**src/rtl/imem_fetch_ctrl.sv**
```systemverilog
// -----------------------------------------------------------------------------
// imem_fetch_ctrl
//
// Instruction-fetch sequencer sitting in front of a combinational instruction
// memory. It owns the program counter, presents it as the memory byte address,
// captures each fetched word together with its PC into a small prefetch FIFO,
// and hands the FIFO head to decode over a valid/ready handshake.
// Start/halt pulses move the sequencer between IDLE, RUN and STOP. A
// branch/jump redirect flushes the prefetch FIFO and reloads the PC. A
// misaligned redirect target raises a sticky fault and stops fetching.
//
// Ports:
//   clk             in   1   clock, all state updates on the rising edge
//   reset           in   1   synchronous, active-high reset
//   start           in   1   pulse: IDLE/STOP -> RUN
//   halt            in   1   pulse: RUN -> STOP (fetch stops, FIFO drains)
//   redirect_valid  in   1   taken branch/jump: flush and reload the PC
//   redirect_pc     in  32   new byte PC for the redirect
//   imem_addr       out 32   byte address to the instruction memory (= pc)
//   imem_instr      in  32   combinational memory data for imem_addr
//   out_valid       out  1   FIFO head is valid
//   out_ready       in   1   decode accepts the head
//   out_instr       out 32   head instruction
//   out_pc          out 32   head PC
//   busy            out  1   sequencer is in RUN
//   fault           out  1   sticky misaligned-redirect flag
// -----------------------------------------------------------------------------
module imem_fetch_ctrl #(
  parameter logic [31:0] RESET_PC    = 32'h0000_0000,
  parameter int          DEPTH_WORDS = 64,
  parameter int          FIFO_DEPTH  = 2
) (
  input  logic        clk,
  input  logic        reset,
  input  logic        start,
  input  logic        halt,
  input  logic        redirect_valid,
  input  logic [31:0] redirect_pc,
  output logic [31:0] imem_addr,
  input  logic [31:0] imem_instr,
  output logic        out_valid,
  input  logic        out_ready,
  output logic [31:0] out_instr,
  output logic [31:0] out_pc,
  output logic        busy,
  output logic        fault
);

  localparam int PTR_W = $clog2(FIFO_DEPTH);
  localparam int CNT_W = PTR_W + 1;

  localparam logic [CNT_W-1:0] FULL_CNT  = CNT_W'(FIFO_DEPTH);
  localparam logic [CNT_W-1:0] CNT_ZERO  = {CNT_W{1'b0}};
  localparam logic [CNT_W-1:0] CNT_ONE   = CNT_W'(1);
  localparam logic [PTR_W-1:0] PTR_ZERO  = {PTR_W{1'b0}};
  localparam logic [PTR_W-1:0] PTR_ONE   = PTR_W'(1);
  // Byte address of the last memory word; fetching past it wraps to 0.
  localparam logic [31:0]      LAST_PC   = 32'(4 * (DEPTH_WORDS - 1));
  // The PC is kept word aligned even if the parameter is not.
  localparam logic [31:0]      START_PC  = {RESET_PC[31:2], 2'b00};

  typedef enum logic [1:0] {
    ST_IDLE = 2'b00,
    ST_RUN  = 2'b01,
    ST_STOP = 2'b10
  } state_t;

  // ---------------------------------------------------------------------------
  // State
  // ---------------------------------------------------------------------------
  state_t            state_r;
  state_t            state_s;
  logic [31:0]       pc_r;
  logic [31:0]       pc_s;
  logic              fault_r;
  logic              fault_s;

  logic [31:0]       fifo_pc_r    [FIFO_DEPTH];
  logic [31:0]       fifo_instr_r [FIFO_DEPTH];
  logic [PTR_W-1:0]  head_r;
  logic [PTR_W-1:0]  tail_r;
  logic [CNT_W-1:0]  count_r;

  // ---------------------------------------------------------------------------
  // Per-cycle decisions
  // ---------------------------------------------------------------------------
  logic              pop_s;
  logic              space_s;
  logic              redir_s;
  logic              redir_ok_s;
  logic              redir_bad_s;
  logic              push_s;

  // Sequential PC step with wrap at the end of the instruction memory.
  function automatic logic [31:0] next_seq_pc(input logic [31:0] pc);
    logic [31:0] nxt;
    if (pc == LAST_PC) begin
      nxt = 32'h0000_0000;
    end else begin
      nxt = pc + 32'd4;
    end
    return nxt;
  endfunction

  // Handshake, redirect qualification and fetch decision for this cycle.
  always_comb begin
    pop_s       = 1'b0;
    space_s     = 1'b0;
    redir_s     = 1'b0;
    redir_ok_s  = 1'b0;
    redir_bad_s = 1'b0;
    push_s      = 1'b0;

    pop_s = (count_r != CNT_ZERO) && out_ready;

    // Redirects are ignored until the sequencer has been started once.
    if (state_r != ST_IDLE) begin
      redir_s = redirect_valid;
    end else begin
      redir_s = 1'b0;
    end

    redir_ok_s  = redir_s && (redirect_pc[1:0] == 2'b00);
    redir_bad_s = redir_s && (redirect_pc[1:0] != 2'b00);

    // A slot frees up either because the FIFO is not full or because the
    // head leaves this same cycle.
    space_s = (count_r < FULL_CNT) || pop_s;

    // A redirect (good or bad) always takes priority over fetching.
    if (state_r == ST_RUN) begin
      push_s = space_s && !redir_s;
    end else begin
      push_s = 1'b0;
    end
  end

  // Next sequencer state, PC and fault flag.
  always_comb begin
    state_s = state_r;
    pc_s    = pc_r;
    fault_s = fault_r;

    case (state_r)
      ST_IDLE: begin
        // Simultaneous start and halt resolves to halt.
        if (start && halt) begin
          state_s = ST_STOP;
        end else if (start) begin
          state_s = ST_RUN;
        end else begin
          state_s = ST_IDLE;
        end
      end
      ST_RUN: begin
        if (halt) begin
          state_s = ST_STOP;
        end else begin
          state_s = ST_RUN;
        end
      end
      ST_STOP: begin
        // A pending fault does not block restarting.
        if (start && !halt) begin
          state_s = ST_RUN;
        end else begin
          state_s = ST_STOP;
        end
      end
      default: begin
        state_s = ST_IDLE;
      end
    endcase

    // A misaligned target is unusable: stop fetching, remember the fault.
    if (redir_bad_s) begin
      state_s = ST_STOP;
      fault_s = 1'b1;
    end else begin
      fault_s = fault_r;
    end

    if (redir_ok_s) begin
      pc_s = redirect_pc;
    end else if (push_s) begin
      pc_s = next_seq_pc(pc_r);
    end else begin
      pc_s = pc_r;
    end
  end

  // Sequencer state, PC and sticky fault registers.
  always_ff @(posedge clk) begin
    if (reset) begin
      state_r <= ST_IDLE;
      pc_r    <= START_PC;
      fault_r <= 1'b0;
    end else begin
      state_r <= state_s;
      pc_r    <= pc_s;
      fault_r <= fault_s;
    end
  end

  // Prefetch FIFO storage, pointers and occupancy.
  always_ff @(posedge clk) begin
    if (reset) begin
      head_r  <= PTR_ZERO;
      tail_r  <= PTR_ZERO;
      count_r <= CNT_ZERO;
      for (int i = 0; i < FIFO_DEPTH; i++) begin
        fifo_pc_r[i]    <= 32'h0000_0000;
        fifo_instr_r[i] <= 32'h0000_0000;
      end
    end else if (redir_ok_s) begin
      // Any same-cycle pop has already been accepted by decode; the flush
      // simply discards whatever remains.
      head_r  <= PTR_ZERO;
      tail_r  <= PTR_ZERO;
      count_r <= CNT_ZERO;
    end else begin
      if (push_s) begin
        fifo_pc_r[tail_r]    <= pc_r;
        fifo_instr_r[tail_r] <= imem_instr;
        tail_r               <= tail_r + PTR_ONE;
      end else begin
        tail_r <= tail_r;
      end

      if (pop_s) begin
        head_r <= head_r + PTR_ONE;
      end else begin
        head_r <= head_r;
      end

      case ({push_s, pop_s})
        2'b10:   count_r <= count_r + CNT_ONE;
        2'b01:   count_r <= count_r - CNT_ONE;
        default: count_r <= count_r;
      endcase
    end
  end

  // ---------------------------------------------------------------------------
  // Outputs: all taken directly from registers. When the FIFO is empty the
  // head slot still holds stale data, which decode must ignore.
  // ---------------------------------------------------------------------------
  assign imem_addr = pc_r;
  assign out_valid = (count_r != CNT_ZERO);
  assign out_instr = fifo_instr_r[head_r];
  assign out_pc    = fifo_pc_r[head_r];
  assign busy      = (state_r == ST_RUN);
  assign fault     = fault_r;

endmodule
```
**config.mk**
```make
export PLATFORM = asap7
export DESIGN_NAME = imem_fetch_ctrl
export DESIGN_NICKNAME = d
export VERILOG_FILES = /design/src/rtl/imem_fetch_ctrl.sv
export SDC_FILE = /design/constraint.sdc
export NUM_CORES = 1
export LEC_CHECK = 0
export BUFFER_PORTS_ARGS = -buffer_cell BUFx3_ASAP7_75t_R
export CELL_PAD_IN_SITES_DETAIL_PLACEMENT = 1
export CELL_PAD_IN_SITES_GLOBAL_PLACEMENT = 2
export CORE_ASPECT_RATIO = 1.75
export CORE_MARGIN = 1
export CORE_UTILIZATION = 39
export CORNER = TC
export CTS_BUF_LIST = BUFx8_ASAP7_75t_R
export DETAILED_ROUTE_END_ITERATION = 7
export PLACE_DENSITY_LB_ADDON = 0.1
export SLEW_MARGIN = 20
export SYNTH_ARGS = -nofsm -noshare
export SYNTH_HDL_FRONTEND = slang
export SYNTH_SLANG_ARGS = --single-unit
export TNS_END_PERCENT = 30
```
**constraint.sdc**
```tcl
# times in ps, capacitances in fF
create_clock -name clk -period 786 [get_ports clk]
set_clock_uncertainty 5 [all_clocks]
set_input_delay 157.2 -clock clk [delete_from_list [all_inputs] [get_ports clk]]
set_output_delay 157.2 -clock clk [all_outputs]
set_load 1 [all_outputs]
```
==> flow_summary_export.csv, run 1 <==
group,metric,value,unit
outcome,run_status,"complete, no violations",
grt,vias_in_the_first_global_route,8139,
synthesis,yosysTopAreaCellShare,42.1,%
sta,rsz0062_at_grt,"false",
worst_setup_path,setup.reg_to_reg.worst_slack,362,ps
floorplan,core.rowCount,82,
placement,dp_worst_setup_slack,230,ps
synthesis,yosys.area_share.simple,18.1,%
synthesis,synth_compound_gate_area_share,28.0,%
sta,fin_ws,256,ps
clocking,numClockSinks,162,
floorplan,die_width,14.8,µm
cells_and_area,area_growth,16.4,%
floorplan,die_footprint,362,µm²
drt,final_antenna_net_count,0,
power_and_ir_drop,leakagePower,0.136,µW
cells_and_area,antenna-diode-count,0,
drt,route.m4.wl,200,µm
synthesis,main_combinational_cell_family_by_area_after_synthesis,"compound AO/OA/AOI/OAI gates",
drt,via_count,8425,
synthesis,synthAdderAreaFrac,0,%
drt,drt-initial-drc-count,147,
worst_setup_path,crit_path_start_kind,"flop",
cells_and_area,layout-drive-gt1-share,32.7,%
sta,worst_slew_margin_rel,32.6,%
clocking,ctsResizeCount,0,
synthesis,synth_async_sr_flop_share,0,%
drt,finalWirelength,2870,µm
cells_and_area,mostFrequentLayoutCells,"BUFx3_ASAP7_75t_R, DFFHQNx1_ASAP7_75t_R, INVx1_ASAP7_75t_R",
synthesis,avgSynthCellArea,0.125,µm²
synthesis,synth_area,112,µm²
synthesis,synth_cell_type_count,31,
worst_setup_path,worst_setup_path_end_kind,"output port",
clocking,cts-root-to-sink-buffers,2,
flow_run,cap_violations,0,
sta,timing.hold.ws,49.5,ps
worst_setup_path,crit_required,624,ps
sta,final.setup.tns,0,ps
cells_and_area,layout.cells.most_common,"BUFx3_ASAP7_75t_R",
clocking,worstSkewPairLatency,65,ps
worst_setup_path,critical_path_class,"flop to output port",
drt,wl_per_cell,2.41,µm
grt,grt_start_max_net_pins,87,
clocking,cts.repair_timing.setup_buffer_count,0,
drt,post_drt_via_cell_ratio,7.09,
clocking,h-tree-depth,4,
drt,remaining_drc_errors,0,
power_and_ir_drop,design_power_total,469,µW
min_path,holdCritStartpoint,"fault",
synthesis,synth-main-ff-cell,"DFFHQNx1_ASAP7_75t_R",
drt,route.layer.m2.wl,1040,µm
worst_setup_path,critical_path_arrival,368,ps
power_and_ir_drop,power-per-cell-area,3590,nW/µm²
min_path,whs_endpoint,"fault",
worst_setup_path,r2r-end,"fifo_pc_r[0][16]",
cells_and_area,final_net_count,1086,
placement,dp_hpwl,1990,µm
synthesis,yosysTopAreaCell,"DFFHQNx1_ASAP7_75t_R",
clocking,cts-buffers-inserted,17,
floorplan,coreArea,282,µm²
synthesis,yosysWarnings,1,
worst_setup_path,regToRegStartpoint,"count_r[1]",
synthesis,ys_seq_elements,162,
min_path,hold_path_depth,1,
drt,m3_length,1540,µm
sta,layout_min_cycle_time,530,ps
synthesis,synth_sequential_area_ratio,42.1,%
worst_setup_path,path_max_fanout,86,
grt,grt_pass1_wl,4360,µm
worst_setup_path,rr_worst_depth,7,
clocking,clockRootBuffer,"BUFx8_ASAP7_75t_R",
synthesis,synthCells,900,
floorplan,height_of_the_die,24.4,µm
floorplan,number_of_i_o_pins,169,
placement,dpl_cell_area,126,µm²
placement,buffer_ports.inserted,164,
cells_and_area,final_design_area_no_fill,131,µm²
sta,worst_margin_pin_slew,216,ps
synthesis,post_synth_xor_area_fraction,0.870,%
min_path,timing.hold.worst.class,"flop to flop",
power_and_ir_drop,ir_drop,1.40,mV
grt,globalRoute.totalOverflow,0,
floorplan,initial_core_util,39.8,%
sta,final_report_setup_violation_count,0,
sta,finalHoldViolCount,0,
clocking,postCtsHoldBufs,0,
drt,drt-pass1-iter-count,4,
sta,slew_violations,0,
sta,timing.fmax,1890,MHz
placement,gpl.final_weighted_congestion,0.543,
clocking,clock_input_transition_at_the_sequential_cells_of_the_worst_setup_and_hold_paths,17,ps
synthesis,post_synth_main_area_contributors,"DFFHQNx1_ASAP7_75t_R, OA21x2_ASAP7_75t_R, AO21x1_ASAP7_75t_R, NAND2x1_ASAP7_75t_R, AND3x1_ASAP7_75t_R",
sta,final_period_util,67.4,%
clocking,tritoncts_clock_tree,"done",
grt,grt_util_all_layers,9.64,%
[critical path, stage by stage (launching register included)]
cell	delay [ps]
DFFHQNx3_ASAP7_75t_R	117
BUFx6f_ASAP7_75t_R	72
NAND2x1_ASAP7_75t_R	30
OA21x2_ASAP7_75t_R	27
BUFx3_ASAP7_75t_R	18
[state kept, by name, summed over array words and instances, names as in the netlist, named ones only]
register	cells
state_r	2
imem_addr	30
fault	1
head_r	1
count_r	2
fifo_instr_r	64
tail_r	1
fifo_pc_r	60
[kinds of logic after synthesis]
group,count (synthesis)
xor gates and xnor gates,6
buffers and inverters,219
and+or+nand+nor,225
DFF,162
other,1
AOI/OAI and AO/OA,287
[layer usage]
metal  track usage [%]  vias to the layer above  part of all wire, %
M1                   -                     3300                    -
M2                18.6                     4638                   36
M3                21.9                      396                   54
M4                3.15                       91                  7.0
M5                2.81                        0                  2.9
M6                   0                        0                    0
M7                   0                        -                    0
[how the worst max path moves through the flow]
stage               startpoint               end  slack [ps]
floorplan            out_ready     imem_addr[30]         387
global placement     out_ready  fifo_pc_r[1][15]         229
detailed placement   out_ready  fifo_pc_r[1][13]         230
CTS                       flop         out_pc[6]         255
global route              flop     out_instr[13]         244
finish                    flop      out_instr[5]         256
[final cells by class]
type                    count  area, µm²
inverters                 137       6.01
clock buffers              20       3.50
multi-input cells         518       52.8
clock inverters             8      0.496
flip-flops and latches    162       47.3
fillers                  1902        151
repair buffers            176       15.7
well taps                 164       4.78
tie cells                   4      0.175
[power breakdown]
part | switching (µW) | total (µW) | internal, µW
logic | 20.6 | 42.3 | 21.6
registers | 3.77 | 252 | 249
clock network | 85.7 | 174 | 88.7
total | 110 | 469 | 359
[Yosys cell counts, types with 12 or more instances]
library cell	count
DFFHQNx1_ASAP7_75t_R	162
INVx1_ASAP7_75t_R	137
OA21x2_ASAP7_75t_R	94
BUFx2_ASAP7_75t_R	77
AO21x1_ASAP7_75t_R	75
NAND2x1_ASAP7_75t_R	72
AND3x1_ASAP7_75t_R	71
AO32x1_ASAP7_75t_R	42
OAI22x1_ASAP7_75t_R	31
OR3x1_ASAP7_75t_R	21
AND2x2_ASAP7_75t_R	14
NOR2x1_ASAP7_75t_R	13
AO22x1_ASAP7_75t_R	12
[per-stage QoR]
step                      utilization, %  cells
after floorplan                        -    903
after global placement              44.7   1157
after detailed placement            44.8   1159
after CTS                           46.2   1187
after global routing                46.3   1189
final                               46.3   1189
Note: power is estimated with default switching activity, not from simulation.
==> run 2, diff against run 1 <==
Settings changed: CORE_UTILIZATION 39 to 33.
Clock period 786 ps to 430 ps, I/O delays scaled along.
==> run 2 against run 1 <==
  * Cell count is 3.3% higher
  * Clock power is 90% higher
  * Wire length is 7.5% higher
  * Setup slack worse by 230 ps
  * First-iteration DRC count is 8.2% higher
  * Register-to-register slack worse by 280 ps
  * Largest cell class unchanged
  * Total power is 86% higher
==> flow_summary_export.csv, run 2 (synthesis gave the netlist of run 1 again) <==
group,metric,value,unit
sta,worst_margin_pin_slew,146,ps
worst_setup_path,worst_setup_path_end_kind,"output port",
outcome,run_status,"complete, no violations",
power_and_ir_drop,p_int,661,µW
sta,fin_ws,24.4,ps
clocking,worstSkewPairLatency,65,ps
worst_setup_path,critical_path_class,"flop to output port",
placement,dp_worst_setup_slack,68.1,ps
clocking,cts.repair_timing.setup_buffer_count,0,
worst_setup_path,cp.buffers_inverters,2,
min_path,timing.hold.worst.class,"input port to flop",
sta,layout_min_cycle_time,406,ps
clocking,cts-buffers-inserted,17,
drt,m3_length,1630,µm
sta,worst_slew_margin_rel,54.5,%
sta,slew_violations,0,
worst_setup_path,path_max_fanout,42,
sta,final.setup.tns,0,ps
cells_and_area,mostFrequentLayoutCells,"BUFx3_ASAP7_75t_R, DFFHQNx1_ASAP7_75t_R, INVx1_ASAP7_75t_R",
clocking,ctsResizeCount,0,
sta,final_period_util,94.3,%
cells_and_area,antenna-diode-count,0,
cells_and_area,final_net_count,1107,
clocking,h-tree-depth,4,
sta,timing.fmax,2470,MHz
grt,globalRoute.totalOverflow,0,
floorplan,number_of_i_o_pins,169,
clocking,cts-root-to-sink-buffers,2,
cells_and_area,max_flop_register,"fifo_instr_r",
floorplan,die_footprint,421,µm²
power_and_ir_drop,net-switching-power,211,µW
sta,final_report_setup_violation_count,0,
clocking,tritoncts_clock_tree,"done",
grt,vias_in_the_first_global_route,8291,
power_and_ir_drop,p_sw_share,24.2,%
cells_and_area,layout-drive-gt1-share,34.3,%
power_and_ir_drop,combPwrFrac,9.4,%
floorplan,core.rowCount,90,
worst_setup_path,critPathTopFamily,"flip-flops",
drt,remaining_drc_errors,0,
worst_setup_path,cpPeakStageDelay,102,ps
floorplan,coreArea,337,µm²
clocking,clock_input_transition_at_the_sequential_cells_of_the_worst_setup_and_hold_paths,18,ps
power_and_ir_drop,power_frac_clock,37.9,%
worst_setup_path,crit_path_top_delay_cell,"DFFHQNx3_ASAP7_75t_R",
placement,gpl.final_weighted_congestion,0.539,
power_and_ir_drop,power-per-cell-area,6540,nW/µm²
worst_setup_path,crit_path_start_kind,"flop",
power_and_ir_drop,power_frac_seq,52.6,%
placement,buffer_ports.inserted,164,
cells_and_area,area_growth,18.9,%
power_and_ir_drop,ir_drop,2.48,mV
drt,wl_per_cell,2.51,µm
grt,grt_pass1_wl,4630,µm
drt,route.m4.wl,229,µm
grt,grt_util_all_layers,8.96,%
floorplan,initial_core_util,33.3,%
drt,post_drt_via_cell_ratio,6.86,
worst_setup_path,critical_path_arrival,315,ps
worst_setup_path,crit_required,339,ps
sta,finalHoldViolCount,0,
worst_setup_path,critical_path.cell_chain,"BUFx6f > NAND2x1 > OA21x2 > BUFx3",
sta,rsz0062_at_grt,"false",
cells_and_area,largest_reg_flops,64,
clocking,postCtsHoldBufs,0,
floorplan,die_width,15.9,µm
drt,finalWirelength,3080,µm
drt,final_antenna_net_count,0,
power_and_ir_drop,leakagePower,0.140,µW
floorplan,height_of_the_die,26.4,µm
drt,via_count,8422,
drt,drt-pass1-iter-count,3,
clocking,numClockSinks,162,
grt,grt_start_max_net_pins,69,
flow_run,cap_violations,0,
clocking,clockRootBuffer,"BUFx8_ASAP7_75t_R",
cells_and_area,layout.cells.most_common,"BUFx3_ASAP7_75t_R",
drt,route.layer.m2.wl,1140,µm
drt,drt-initial-drc-count,159,
placement,dp_hpwl,2140,µm
==> run 2: power groups by stage <==
stage / clock network [µW] / logic [µW] / registers, µW
after CTS: 340 / 82.7 / 460
after global placement: 0 / 82.6 / 476
after floorplan: 0 / 49.1 / 474
after detailed placement: 0 / 82.4 / 476
after global routing: 351 / 87.0 / 459
final: 331 / 82.1 / 459
==> run 2: worst paths after layout <==
check / from / cells past startpoint / slack [ps] / to
max: flop / 4 / 24 / out_pc[12]
min: imem_instr[0] / 2 / 35 / fifo_instr_r[1][0]
max reg2reg: imem_addr[11] / 5 / 84 / imem_addr[31]
min reg2reg: fault / 1 / 49 / fault
==> run 2: per-layer routing <==
metal	share of wire [%]	up-vias	global-route usage, %
M2	37	4658	18.0
M7	0	-	0
M6	0	0	0
M4	7.4	76	2.91
M3	53	345	19.8
M5	2.6	0	2.41
M1	-	3343	-
==> run 2: cell type report <==
cell class / count / area (µm²)
fill: 2064 / 204
inverter: 137 / 6.01
sequential: 162 / 47.3
timing repair buffer: 197 / 17.8
clock inverter: 10 / 0.744
tap: 180 / 5.25
tie: 4 / 0.175
multi-input combinational: 518 / 52.8
clock buffer: 20 / 3.50
==> run 2: worst register-to-register path, delay by kind of cell (launching register included) <==
family          cells  stage delay [ps]
simple gates        3              206
flops               1               71
compound gates      2               59
==> run 2: per-stage QoR <==
stage	total power, µW	utilization (%)	hold slack [ps]	cell area (µm²)	cells
floorplan	523	-	47.0	112	903
global placement	558	38.2	47.9	129	1196
detailed placement	558	38.2	48.8	129	1196
CTS	882	39.5	31.9	133	1226
global route	897	39.6	31.0	133	1228
finish	873	39.6	35.4	133	1228
==> run 3, diff against run 2 <==
Settings changed: TNS_END_PERCENT 30 to not set.
Clock period 430 ps to 340 ps, I/O delays scaled along.
==> run 3 against run 2 <==
  * Combinational power grew 30%
  * Via count grew 0.74%
  * Clock power grew 24%
  * Wire length grew 1.5%
  * First-iteration DRC count grew 3.8%
  * Hold slack lost 19 ps
  * Critical path depth grew 1
  * Clock-buffer cell count shrank 1
  * Sequential share of layout area shrank 0.52 points
  * Utilization grew 0.59 points
==> flow_summary_export.csv, run 3 (synthesis gave the netlist of run 1 again) <==
group,metric,value,unit
placement,dp_hpwl,2140,µm
worst_setup_path,critical_path_arrival,259,ps
power_and_ir_drop,ir_drop,2.69,mV
clocking,clockRootBuffer,"BUFx8_ASAP7_75t_R",
clocking,tritoncts_clock_tree,"done",
sta,worst_margin_pin_slew,124,ps
worst_setup_path,regToRegStartpoint,"state_r[1]",
cells_and_area,post_layout_nonfiller_instances,1244,
clocking,cts-buffers-inserted,17,
cells_and_area,mostFrequentLayoutCells,"BUFx3_ASAP7_75t_R, DFFHQNx1_ASAP7_75t_R, INVx1_ASAP7_75t_R",
flow_run,cap_violations,0,
worst_setup_path,worst_setup_path_end_kind,"output port",
clocking,cts-root-to-sink-buffers,2,
clocking,numClockSinks,162,
drt,remaining_drc_errors,0,
clocking,worstSkewPairLatency,66,ps
floorplan,core.rowCount,90,
floorplan,initial_core_util,33.3,%
clocking,h-tree-depth,4,
placement,gpl.final_weighted_congestion,0.532,
worst_setup_path,crit_required,267,ps
drt,finalWirelength,3130,µm
cells_and_area,layout.area.seq,47.3,µm²
clocking,postCtsHoldBufs,0,
drt,via_count,8484,
grt,globalRoute.totalOverflow,0,
worst_setup_path,rr_worst_depth,6,
sta,final_period_util,97.8,%
grt,grt_start_max_net_pins,63,
min_path,whs_endpoint,"fifo_instr_r[1][28]",
cells_and_area,area_growth,20.7,%
power_and_ir_drop,leakagePower,0.146,µW
floorplan,die_footprint,421,µm²
floorplan,coreArea,337,µm²
min_path,hold_path_depth,2,
drt,wl_per_cell,2.51,µm
sta,finalHoldViolCount,0,
sta,final_report_setup_violation_count,0,
floorplan,die_width,15.9,µm
worst_setup_path,critical_path_class,"flop to output port",
drt,maxUsedRoutingLayer,"M5",
worst_setup_path,r2r-end,"fifo_pc_r[1][4]",
worst_setup_path,path_max_fanout,31,
sta,timing.fmax,3010,MHz
power_and_ir_drop,design_power_total,1100,µW
cells_and_area,fill_cells,2109,
drt,route.m4.wl,216,µm
drt,post_drt_via_cell_ratio,6.82,
grt,grt_util_all_layers,8.83,%
placement,buffer_ports.inserted,164,
min_path,holdCritStartpoint,"imem_instr[28]",
cells_and_area,layout.cells.most_common,"BUFx3_ASAP7_75t_R",
drt,final_antenna_net_count,0,
drt,drt-initial-drc-count,165,
drt,m3_length,1660,µm
cells_and_area,multi_input_area,52.8,µm²
worst_setup_path,setup.reg_to_reg.worst_slack,33,ps
placement,numPlacedInstances,1207,
drt,drt-pass1-iter-count,4,
power_and_ir_drop,power-per-cell-area,8110,nW/µm²
grt,grt_pass1_wl,4540,µm
cells_and_area,max_flop_register,"fifo_instr_r",
floorplan,number_of_i_o_pins,169,
cells_and_area,largest_reg_flops,64,
cells_and_area,layout-drive-gt1-share,35.1,%
drt,route.layer.m2.wl,1180,µm
cells_and_area,final_net_count,1122,
grt,vias_in_the_first_global_route,8268,
sta,worst_slew_margin_rel,61.2,%
floorplan,height_of_the_die,26.4,µm
outcome,run_status,"complete, no violations",
sta,layout_min_cycle_time,332,ps
cells_and_area,antenna-diode-count,0,
min_path,timing.hold.worst.class,"input port to flop",
worst_setup_path,crit_path_start_kind,"flop",
clocking,clock_input_transition_at_the_sequential_cells_of_the_worst_setup_and_hold_paths,18,ps
sta,slew_violations,0,
## run 3: cell types whose count changed in the layout (fill, tap and decap cells not counted), sizes merged
cell	delta
BUF	+14
INV	+2
## run 3: worst max-delay path by stage
stage / slack, ps / cells past startpoint / endpoint
6_report: 8 / 5 / out_pc[10]
5_1_grt: -3 / 5 / out_pc[10]
4_1_cts: 0.4 / 4 / out_pc[13]
3_5_place_dp: 21 / 7 / fifo_instr_r[0][28]
3_3_place_gp: 22 / 7 / fifo_instr_r[0][30]
2_1_floorplan: 21 / 8 / imem_addr[25]
## run 3: stage by stage
stage / util (%) / hold WS (ps) / TNS [ps] / cell area [µm²] / setup WS (ps)
4_1_cts: 39.8 / 13.9 / 0 / 134 / 0.444
6_report: 40.2 / 16.9 / 0 / 135 / 7.56
3_5_place_dp: 38.5 / 48.5 / 0 / 130 / 21.1
3_3_place_gp: 38.5 / 47.8 / 0 / 130 / 21.6
5_1_grt: 40.2 / 11.7 / -3.50 / 135 / -2.89
2_1_floorplan: - / 47.0 / 0 / 112 / 21.3
## run 3: layout make-up
type	count	share of cell area (%)
Clock buffer	19	2.45
Clock inverter	12	0.614
Inverter	137	4.44
Multi-Input combinational cell	518	38.9
Sequential cell	162	34.9
Tap cell	180	3.88
Tie cell	4	0.129
Timing Repair Buffer	212	14.6
## run 3: worst max-delay path, cell delays in order (launching register included)
cell and delay, ps:
DFFHQNx3_ASAP7_75t_R 71, BUFx3_ASAP7_75t_R 29, BUFx12f_ASAP7_75t_R 25, NAND2x1_ASAP7_75t_R 19
OA21x2_ASAP7_75t_R 23, BUFx3_ASAP7_75t_R 18
## run 3: what timing repair did
item / CTS / global route
setup endpoints to repair: 48 / 39
cloned: 0 / 4
resized for setup: 6 / 7
setup buffers: 0 / 2
## run 3: power by group
| part | internal, µW | switching, µW | total, µW |
|---|---|---|---|
| Sequential | 574 | 5.57 | 580 |
| Clock | 201 | 211 | 411 |
| Combinational | 53.6 | 52.9 | 107 |
| Total | 828 | 269 | 1100 |
## run 3: per-layer routing
| metal | GRT usage [%] | up-vias |
|---|---|---|
| M1 | - | 3374 |
| M2 | 17.7 | 4682 |
| M3 | 19.7 | 352 |
| M4 | 2.80 | 76 |
| M5 | 2.36 | 0 |
| M6 | 0 | 0 |
| M7 | 0 | - |
